**src/rtl/mem_wb_stage.sv**
```systemverilog
// MEM->WB stage: extends load data at enqueue, buffers results in a 2-entry skid FIFO,
// and drives the register-file write port from the head entry.
module mem_wb_stage #(
  parameter int DATA_W = 32,
  parameter int ADDR_W = 5,
  parameter int DEPTH  = 2
) (
  input  logic              CLK,
  input  logic              RST,
  input  logic              MEM_VALID,
  output logic              MEM_READY,
  input  logic              MEM_WEN,
  input  logic [ADDR_W-1:0] MEM_WADDR,
  input  logic [DATA_W-1:0] MEM_ALU,
  input  logic              MEM_IS_LOAD,
  input  logic [2:0]        MEM_LOAD_OP,
  input  logic [1:0]        MEM_BYTE_OFF,
  input  logic [DATA_W-1:0] MEM_RDATA,
  input  logic              WB_STALL,
  input  logic              FLUSH,
  output logic              WB_WEN,
  output logic [ADDR_W-1:0] WB_WADDR,
  output logic [DATA_W-1:0] WB_WDATA,
  output logic              MISALIGN,
  output logic [31:0]       RETIRE_CNT
);

  typedef struct packed {
    logic              wen;
    logic [ADDR_W-1:0] waddr;
    logic [DATA_W-1:0] wdata;
  } ent_t;

  localparam logic [2:0] OP_LB = 3'd0, OP_LBU = 3'd1, OP_LH = 3'd2, OP_LHU = 3'd3, OP_LW = 3'd4;

  ent_t       ent_q [2];
  logic [1:0] cnt_q;
  logic       mis_q;
  logic [31:0] rcnt_q;

  logic        accept, retire, head_vld, wr_idx, mis;
  logic [7:0]  byte_k;
  logic [15:0] half_k;
  ent_t        new_ent;

  assign head_vld  = (cnt_q != 2'd0);
  assign MEM_READY = (cnt_q < 2'(DEPTH));
  assign accept    = MEM_VALID && MEM_READY && !FLUSH;
  assign retire    = head_vld && !WB_STALL && !FLUSH;
  // With one entry retiring in the same cycle, the new entry lands directly in the head slot.
  assign wr_idx    = (cnt_q == 2'd1) && !retire;

  assign byte_k = MEM_RDATA[8*MEM_BYTE_OFF +: 8];
  assign half_k = MEM_BYTE_OFF[1] ? MEM_RDATA[31:16] : MEM_RDATA[15:0];

  always_comb begin
    mis           = 1'b0;
    new_ent.wen   = MEM_WEN;
    new_ent.waddr = MEM_WADDR;
    new_ent.wdata = MEM_ALU;
    if (MEM_IS_LOAD) begin
      case (MEM_LOAD_OP)
        OP_LB:  new_ent.wdata = {{(DATA_W-8){byte_k[7]}}, byte_k};
        OP_LBU: new_ent.wdata = {{(DATA_W-8){1'b0}}, byte_k};
        OP_LH:  begin
          new_ent.wdata = {{(DATA_W-16){half_k[15]}}, half_k};
          mis = MEM_BYTE_OFF[0];
        end
        OP_LHU: begin
          new_ent.wdata = {{(DATA_W-16){1'b0}}, half_k};
          mis = MEM_BYTE_OFF[0];
        end
        OP_LW:  begin
          new_ent.wdata = MEM_RDATA;
          mis = (MEM_BYTE_OFF != 2'd0);
        end
        default: mis = 1'b1;
      endcase
      if (mis) new_ent.wen = 1'b0;
    end
  end

  always_ff @(posedge CLK or negedge RST) begin
    if (!RST) begin
      cnt_q  <= 2'd0;
      mis_q  <= 1'b0;
      rcnt_q <= 32'd0;
      ent_q[0] <= '0;
      ent_q[1] <= '0;
    end else begin
      mis_q <= accept && mis;
      if (FLUSH) begin
        cnt_q <= 2'd0;
      end else begin
        if (retire) begin
          ent_q[0] <= ent_q[1];
          rcnt_q   <= rcnt_q + 32'd1;
        end
        if (accept) ent_q[wr_idx] <= new_ent;
        case ({accept, retire})
          2'b10:   cnt_q <= cnt_q + 2'd1;
          2'b01:   cnt_q <= cnt_q - 2'd1;
          default: cnt_q <= cnt_q;
        endcase
      end
    end
  end

  assign WB_WEN     = head_vld && ent_q[0].wen && (ent_q[0].waddr != '0) && !WB_STALL && !FLUSH;
  assign WB_WADDR   = head_vld ? ent_q[0].waddr : '0;
  assign WB_WDATA   = head_vld ? ent_q[0].wdata : '0;
  assign MISALIGN   = mis_q;
  assign RETIRE_CNT = rcnt_q;

endmodule
```
**config.mk**
```make
export PLATFORM = asap7
export DESIGN_NAME = mem_wb_stage
export DESIGN_NICKNAME = d
export VERILOG_FILES = /design/src/rtl/mem_wb_stage.sv
export SDC_FILE = /design/constraint.sdc
export NUM_CORES = 1
export LEC_CHECK = 0
export ABC_AREA = 1
export BUFFER_PORTS_ARGS = -buffer_cell BUFx2_ASAP7_75t_R
export CORE_ASPECT_RATIO = 1.4
export CORE_MARGIN = 1
export CORE_UTILIZATION = 40
export CORNER = BC
export DETAILED_ROUTE_END_ITERATION = 16
export PLACE_DENSITY = 0.6
export SYNTH_ARGS = -nofsm -noshare
export SYNTH_HDL_FRONTEND = slang
export SYNTH_SLANG_ARGS = --single-unit
```
**constraint.sdc**
```tcl
# times in ps, capacitances in fF
create_clock -name CLK -period 210 [get_ports CLK]
set_input_delay 21 -clock CLK [delete_from_list [all_inputs] [get_ports CLK]]
set_output_delay 21 -clock CLK [all_outputs]
set_load 1 [all_outputs]
```
==> impl_results.md, run 1 <==
- Status: finished, violations left
- Failing checks: setup timing
- Max Fclk: 4711 MHz
- CP required: 248 ps
- Die Y: 21.20 um
- R2r worst-path depth: 10
- Dpl hpwl: 1983 um
- Crit path largest cell delay: 52 ps
- Hold Crit Start: MEM_RDATA[4]
- Post-Syn Area: 105.3 sq um
- Count of unique library cells instantiated by Yosys: 33
- Syn Inst Count: 764
- Die width: 15.71 um
- WL final: 2549 um
- Reg2reg start: cnt_q[0]
- Net Sw Power: 1.379 mW
- RSZ-0062 raised after global routing: yes
- # Max-Cap Violations: 0
- Grt total ovfl: 0
- Data arrival, critical path: 250 ps
- CP Buf/Inv Count: 5
- Drc violations: 0
- Final Critical Period: 212.3 ps
- Switching share of power: 37.45%
- # port buffers: 152
- PnR worst setup slack: -2.268 ps
- Clk Tree Root Cell: BUFx4
- Setup Viol. Count Final: 14
- Worst-path clk slew: 24 ps
- Post-Place Worst Slack: 4.277 ps
- # rows: 70
- Syn Area/Cell: 0.1378 sq um
- Crit path kind: flop to flop
- Vias per cell: 6.160
- Max FO, Critical Path: 8
- Crit path launch type: flop
- Worst Hold Slack: 1.944 ps
- Core Area: 258.2 sq um
- Drt initial violations: 116
- VDD IR-drop max: 5901 uV
- Clk buf depth: 2
- Die area: 333.1 sq um
- DR pass1 iterations: 3
- Placed instance area: 126.4 sq um
- Global-route wire length before repair: 3945 um
- FF+latch count, synth: 111
- Latest clock arrival within the worst-skew pair: 51 ps
- Count of final hold-check violations: 0
- Vias: 7971
- Nets: 1230
- Routed Antenna Nets: 0
- Starting density of the core: 40.78%
- Max-Slew Margin vs Limit: 76.99%
- Filler cell count: 1445
- Hold-critical path endpoint: ent_q[4]
- Clock share of power: 11.9%
- Worst hold stages: 5
- Ys flop type: DFFASRHQNx1
- GPL Wtd Cong: 0.5618
- Register area share after synthesis: 39.96%
- Static leakage: 80.43 nW
- Largest net degree at the start of global routing: 35
- Hold Path Class: input port to flop
- Most common cell on crit path: BUFx6f
- Layout Cells excl Fill: 1294
- Crit path max-delay family: buffers and inverters
- Pins Over Slew Limit: 0
- Final Cell Area: 139.9 sq um
- Worst Setup End Kind: flop
- Crit. Startpoint: cnt_q[0]
- Area Overhead vs Synth: 32.85%
- CTS tree: done
- Cell Chain, Critical Path: NAND2x2 > BUFx6f > NAND2x2 > BUFx6f > BUFx3 > OAI21x1 > INVx5 > BUFx6f > AOI21x1 > OAI21x1
- Dpl cells: 1182
- H-tree depth: 3
- Worst R2R Setup Slack: -2 ps
- Part of the power in registers: 36.8%
- Vias in the first global route: 7639
- CP max stage cell: DFFASRHQNx1
- Crit share post-route: 101.1%
- Post-synth ARST share: 100.0%
- TritonCTS Sinks: 111
- N_diodes: 0
- R2r endpoint: ent_q[54]
- Avg WL per Cell: 1.970 um
- Yosys warns: 1
- Global Route Usage Sum: 9.333%
- Power density cells: 26320 nW/um^2
- Share of cells above drive strength 1: 43.15%
- Total Power: 3.683 mW
- I/O Pins: 153
- CTS Buf Count: 9
- Worst-case clock skew: 3.894 ps
- Worst Tran Pin Value: 73.63 ps
- Int Pwr: 2.303 mW
- Comb power frac: 51.3%
worst max-delay path by stage:
| stage | endpoint | slack [ps] | depth (start not counted) |
|---|---|---|---|
| 3_3_place_gp | ent_q[52] | 6 | 8 |
| 5_1_grt | ent_q[56] | -11 | 10 |
| 4_1_cts | WB_WEN | -3 | 6 |
| 2_1_floorplan | RETIRE_CNT[28] | -3 | 7 |
| 6_report | ent_q[54] | -2 | 10 |
| 3_5_place_dp | ent_q[13] | 4 | 8 |
cells in the mapped netlist, types with 2 or more instances:
cell / instances / share of area [%]
DFFASRHQNx1: 111 / 40
AND2x2: 86 / 7.1
INVx1: 86 / 3.6
OAI21x1: 82 / 9.1
AOI21x1: 74 / 8.2
NOR2x1: 71 / 5.9
AND3x1: 37 / 3.1
NAND2x1: 36 / 3.0
AO21x1: 33 / 2.7
OR2x2: 31 / 2.6
XOR2x2: 20 / 3.0
BUFx2: 15 / 1.0
OA21x2: 10 / 0.97
NAND2x2: 9 / 1.2
AO22x1: 7 / 0.87
AOI22x1: 6 / 0.83
BUFx12f: 6 / 1.5
BUFx3: 6 / 0.50
BUFx6f: 6 / 0.83
NOR2x2: 5 / 0.69
OR4x1: 5 / 0.48
NOR3x1: 4 / 0.61
INVx2: 3 / 0.17
NAND3x1: 3 / 0.46
AOI211x1: 2 / 0.33
INVx5: 2 / 0.19
OAI22x1: 2 / 0.28
per-layer routing:
metal	up-vias	global-route usage [%]	wire, um	part of all wire [%]
M1	3121	-	-	-
M2	4413	19.42	897	35
M3	368	20.51	1383	54
M4	69	2.883	207	8.1
M5	0	2.384	62	2.4
M6	0	0	0	0
M7	-	0	0	0
worst register-to-register path, stage by stage, from the launching register on:
cell and delay [ps]:
DFFASRHQNx1 52, NAND2x2 15, BUFx6f 18, NAND2x2 12, BUFx6f 17, BUFx3 14, OAI21x1 17, INVx5 17
BUFx6f 23, AOI21x1 10, OAI21x1 6
flip-flops by register name (all words and copies together) (netlist names):
name and count:
MISALIGN 1, RETIRE_CNT 32, cnt_q 2, ent_q 76
power groups by stage:
stage | sequential (mW) | combinational (mW) | clock (mW)
floorplan | 1.35 | 1.21 | 0
global placement | 1.36 | 1.53 | 0
detailed placement | 1.36 | 1.53 | 0
CTS | 1.34 | 1.65 | 0.446
global route | 1.37 | 1.98 | 0.465
finish | 1.35 | 1.89 | 0.438
stage by stage:
| stage | util (%) | TNS (ps) |
|---|---|---|
| after floorplan | - | -35.69 |
| final | 54.18 | -19.97 |
| after global routing | 54.18 | -449.6 |
| after CTS | 51.91 | -44.79 |
| after global placement | 48.96 | 0 |
| after detailed placement | 48.96 | 0 |
layout make-up:
cell class	count	area [sq um]	area share (%)
Timing Repair Buffer	298	26.73	19.10
Clock inverter	4	0.3499	0.2501
Inverter	91	4.257	3.043
Multi-Input combinational cell	527	56.22	40.18
Tie cell	111	4.855	3.470
Clock buffer	12	1.341	0.9587
Sequential cell	111	42.08	30.07
Tap cell	140	4.082	2.918
cells in the final DEF, fill, tap and decap left out, drive strengths merged:
cell,netlist,routed
NOR3,4,4
AO21,34,34
OAI21,82,82
OA21,10,10
AOI21,74,74
AOI22,6,6
AND2,86,86
AND5,1,1
OAI22,2,2
OR4,5,5
OR2,31,31
NAND3,4,4
INV,91,95
AO22,7,7
NAND2,45,45
TIEHI,1,111
AOI211,2,2
XOR2,20,20
BUF,34,310
AND3,37,37
AND4,1,1
NOR2,76,76
DFFASRHQN,111,111
cell families after synthesis:
logic type	Yosys count	synth area share, %
AND/OR/NAND/NOR	290	25.65
AO/OA/AOI/OAI	217	23.40
buffers and inverters	125	7.905
flip-flops	111	39.96
XOR/XNOR	20	3.046
other	1	0.04153
repair_timing:
action                     CTS  global route
setup buffers                6            12
hold buffers                65             5
resized for setup           15            94
gates cloned                 2             6
setup endpoints to repair   37           105
hold endpoints to repair    94             6
pin swaps                    3            20
(Power assumes the default switching activity.)
==> inputs of run 2 (changes only) <==
- ABC_AREA: 1 -> 0
- PLACE_DENSITY: 0.6 -> 0.61
==> impl_results.md, run 2 <==
- Crit share post-route: 99.97% (-1.1 points)
- Syn Inst Count: 666 (-13%)
- Synth top area share: 44.32% (+4.4 points)
- Data arrival, critical path: 248 ps (-3 ps)
- GPL Wtd Cong: 0.5595 (-0.41%)
- DR pass1 iterations: 4 (+1)
- Global-route wire length before repair: 3702 um (-6.2%)
- Crit path kind: flop to flop
- Worst-path clk slew: 23 ps (-2 ps)
- Routed Antenna Nets: 0 (unchanged)
- Die area: 303.8 sq um (-8.8%)
- Avg WL per Cell: 2.106 um (+6.9%)
- Most frequent cell after synthesis: DFFASRHQNx1
- Post-Place Worst Slack: -1.175 ps (-5.452 ps)
- Grt total ovfl: 0 (unchanged)
- R2r worst-path depth: 5 (-5)
- Final Cell Area: 125.5 sq um (-10%)
- Die Y: 20.23 um (-4.6%)
- Worst hold stages: 4 (-1)
- Worst Tran Pin Value: 133.7 ps (+60.07 ps)
- Drc violations: 0 (unchanged)
- Count of final hold-check violations: 0 (unchanged)
- Most common cell on crit path: OR4x1
- Post-Syn Area: 94.95 sq um (-9.8%)
- Register name with the most flops: ent_q
- TritonCTS Sinks: 111 (unchanged)
- Cell Chain, Critical Path: OR4x1 > OR4x1 > OR4x1 > OR3x1 > XNOR2x2
- Total Power: 2.226 mW (-40%)
- # port buffers: 152 (unchanged)
- Max-Slew Margin vs Limit: 58.22% (-19 points)
- # Max-Cap Violations: 0 (unchanged)
- I/O Pins: 153 (unchanged)
- Worst Setup End Kind: flop
- Critical Path Stages: 5 (-5)
- Share of cells above drive strength 1: 42.58% (-0.58 points)
- Commonest non-fill, non-tap cells in the layout: BUFx2, DFFASRHQNx1, TIEHIx1
- Dpl hpwl: 1747 um (-12%)
- Clk buf depth: 2 (unchanged)
- FF+latch count, synth: 111 (unchanged)
- Crit path max-delay family: simple AND/OR/NAND/NOR gates
- # rows: 67 (-4.3%)
- Placed instance area: 115.9 sq um (-8.3%)
- Nets: 1093 (-11%)
- Starting density of the core: 40.50% (-0.29 points)
- CTS Buf Count: 9 (unchanged)
- Max reg flops: 76 (unchanged)
- H-tree depth: 3 (unchanged)
- Hold Path Class: input port to flop
- CP max stage cell: DFFASRHQNx1
- Synth cell count leaders: DFFASRHQNx1, INVx1, AO21x1, OA21x2
- Worst Hold Slack: 3.766 ps (+1.823 ps)
- Crit path launch type: flop
- Largest area contributor in the synthesized netlist: DFFASRHQNx1
- Syn Area/Cell: 0.1426 sq um (+3.4%)
- RSZ-0062 raised after global routing: yes
- Count of unique library cells instantiated by Yosys: 32 (-3.0%)
- Commonest non-fill, non-tap cell in the layout: BUFx2
- Clk Tree Root Cell: BUFx4
- Max FO, Critical Path: 3 (-5)
- Drt initial violations: 145 (+25%)
- Largest cells by area after synthesis: DFFASRHQNx1, OA21x2, AO21x1
- Yosys warns: 1 (unchanged)
- Die width: 15.02 um (-4.4%)
- CTS tree: done
- Global Route Usage Sum: 9.636% (+0.30 points)
- Vias in the first global route: 7194 (-5.8%)
- Latest clock arrival within the worst-skew pair: 51 ps (about the same)
- Max Fclk: 4763 MHz (+1.1%)
- CP required: 248 ps (about the same)
- Layout Utilization: 53.55% (-0.63 points)
- Vias: 7764 (-2.6%)
- Filler cell count: 1324 (-8.4%)
- Post-synth ARST share: 100.0% (unchanged)
- Status: complete, no violations
- WL final: 2424 um (-4.9%)
- Worst-case clock skew: 3.431 ps (-0.4622 ps)
- Setup Viol. Count Final: 0 (-14)
- Ys flop type: DFFASRHQNx1
- Register area share after synthesis: 44.32% (+4.4 points)
- Largest net degree at the start of global routing: 57 (+63%)
- CP Buf/Inv Count: 0 (-5)
- VDD IR-drop max: 4359 uV (-26%)
- Core Area: 234.4 sq um (-9.2%)
- Power density cells: 17730 nW/um^2 (-33%)
- Vias per cell: 6.745 (+9.5%)
- PnR worst setup slack: 0.05859 ps (+2.327 ps)
- Area Overhead vs Synth: 32.23%
- Static leakage: 64.58 nW (-20%)
- Pins Over Slew Limit: 0 (unchanged)
- Crit path largest cell delay: 45 ps (-6 ps)
- Final Critical Period: 209.9 ps (-2.327 ps)
- N_diodes: 0 (unchanged)
==> run 2: changes by cell type after synthesis, sizes merged, moves of 16 or more <==
cell | before | now
AOI21 | 74 | 4
OAI21 | 82 | 17
AND2 | 86 | 39
OA21 | 10 | 54
NAND2 | 45 | 8
OR3 | 0 | 34
NOR2 | 76 | 47
AO21 | 34 | 61
OAI22 | 2 | 29
OR2 | 31 | 4
XNOR2 | 0 | 22
XOR2 | 20 | 0
AO22 | 7 | 23
==> run 2: logic make-up after synthesis <==
| group | after synthesis | share of synthesized area, % |
|---|---|---|
| other cells | 1 | 0.04607 |
| buf+inv | 128 | 7.555 |
| compound gates | 227 | 27.66 |
| xor+xnor | 22 | 3.778 |
| flops | 111 | 44.32 |
| simple gates | 177 | 16.65 |
==> run 2: worst paths after layout <==
| path | from | endpoint | slack, ps |
|---|---|---|---|
| max | RETIRE_CNT[13] | RETIRE_CNT[30] | 0.06 |
| min | FLUSH | cnt_q[0] | 4 |
| max reg2reg | RETIRE_CNT[13] | RETIRE_CNT[30] | 0.06 |
| min reg2reg | ent_q[3] | ent_q[3] | 38 |
| max in group asynchronous | RST | ent_q[12] | 152 |
| min in group asynchronous | RST | RETIRE_CNT[7] | 9 |
==> run 2: worst reg2reg max path, delay by kind of cell, from the launching register on <==
kind	cells	stage delay (ps)
xor+xnor	1	22
flops	1	45
simple gates	4	130
==> run 2: where the power goes <==
| part | switching (mW) | internal, mW | leakage, nW |
|---|---|---|---|
| combinational | 0.342 | 0.418 | 50.5 |
| sequential | 0.139 | 0.876 | 12.7 |
| clock | 0.256 | 0.195 | 1.40 |
| total | 0.737 | 1.49 | 64.6 |
==> run 2: per-stage QoR <==
stage               std cells  setup TNS, ps
floorplan                 776         -21.21
CTS                      1145              0
global route             1151         -125.1
finish                   1151              0
global placement         1059        -0.6544
detailed placement       1059         -1.175
==> run 2: cell type report <==
cell class / count / area (sq um) / area share [%]
inverter: 79 / 3.455 / 2.752
clock inverter: 2 / 0.1458 / 0.1161
timing repair buffer: 274 / 22.91 / 18.24
tap: 134 / 3.907 / 3.112
sequential: 111 / 42.08 / 33.52
multi-input combinational: 426 / 46.55 / 37.08
tie: 111 / 4.855 / 3.867
clock buffer: 14 / 1.648 / 1.312
==> run 2: routing by layer <==
metal / track usage [%] / wire (um) / vias to the layer above
M3: 19.89 / 1241 / 410
M7: 0 / 0 / -
M4: 2.284 / 198 / 94
M2: 21.48 / 893 / 4365
M6: 0 / 0 / 0
M5: 3.440 / 92 / 0
M1: - / - / 2895
==> run 2: repair_timing <==
| action | in CTS | in global routing |
|---|---|---|
| hold buffers | 66 | 0 |
| pin swaps | 1 | 8 |
| hold endpoints to repair | 98 | 0 |
| gates resized for setup | 11 | 36 |
| gates cloned | 1 | 3 |
| setup buffers | 4 | 3 |
| endpoints found under the setup margin | 44 | 63 |
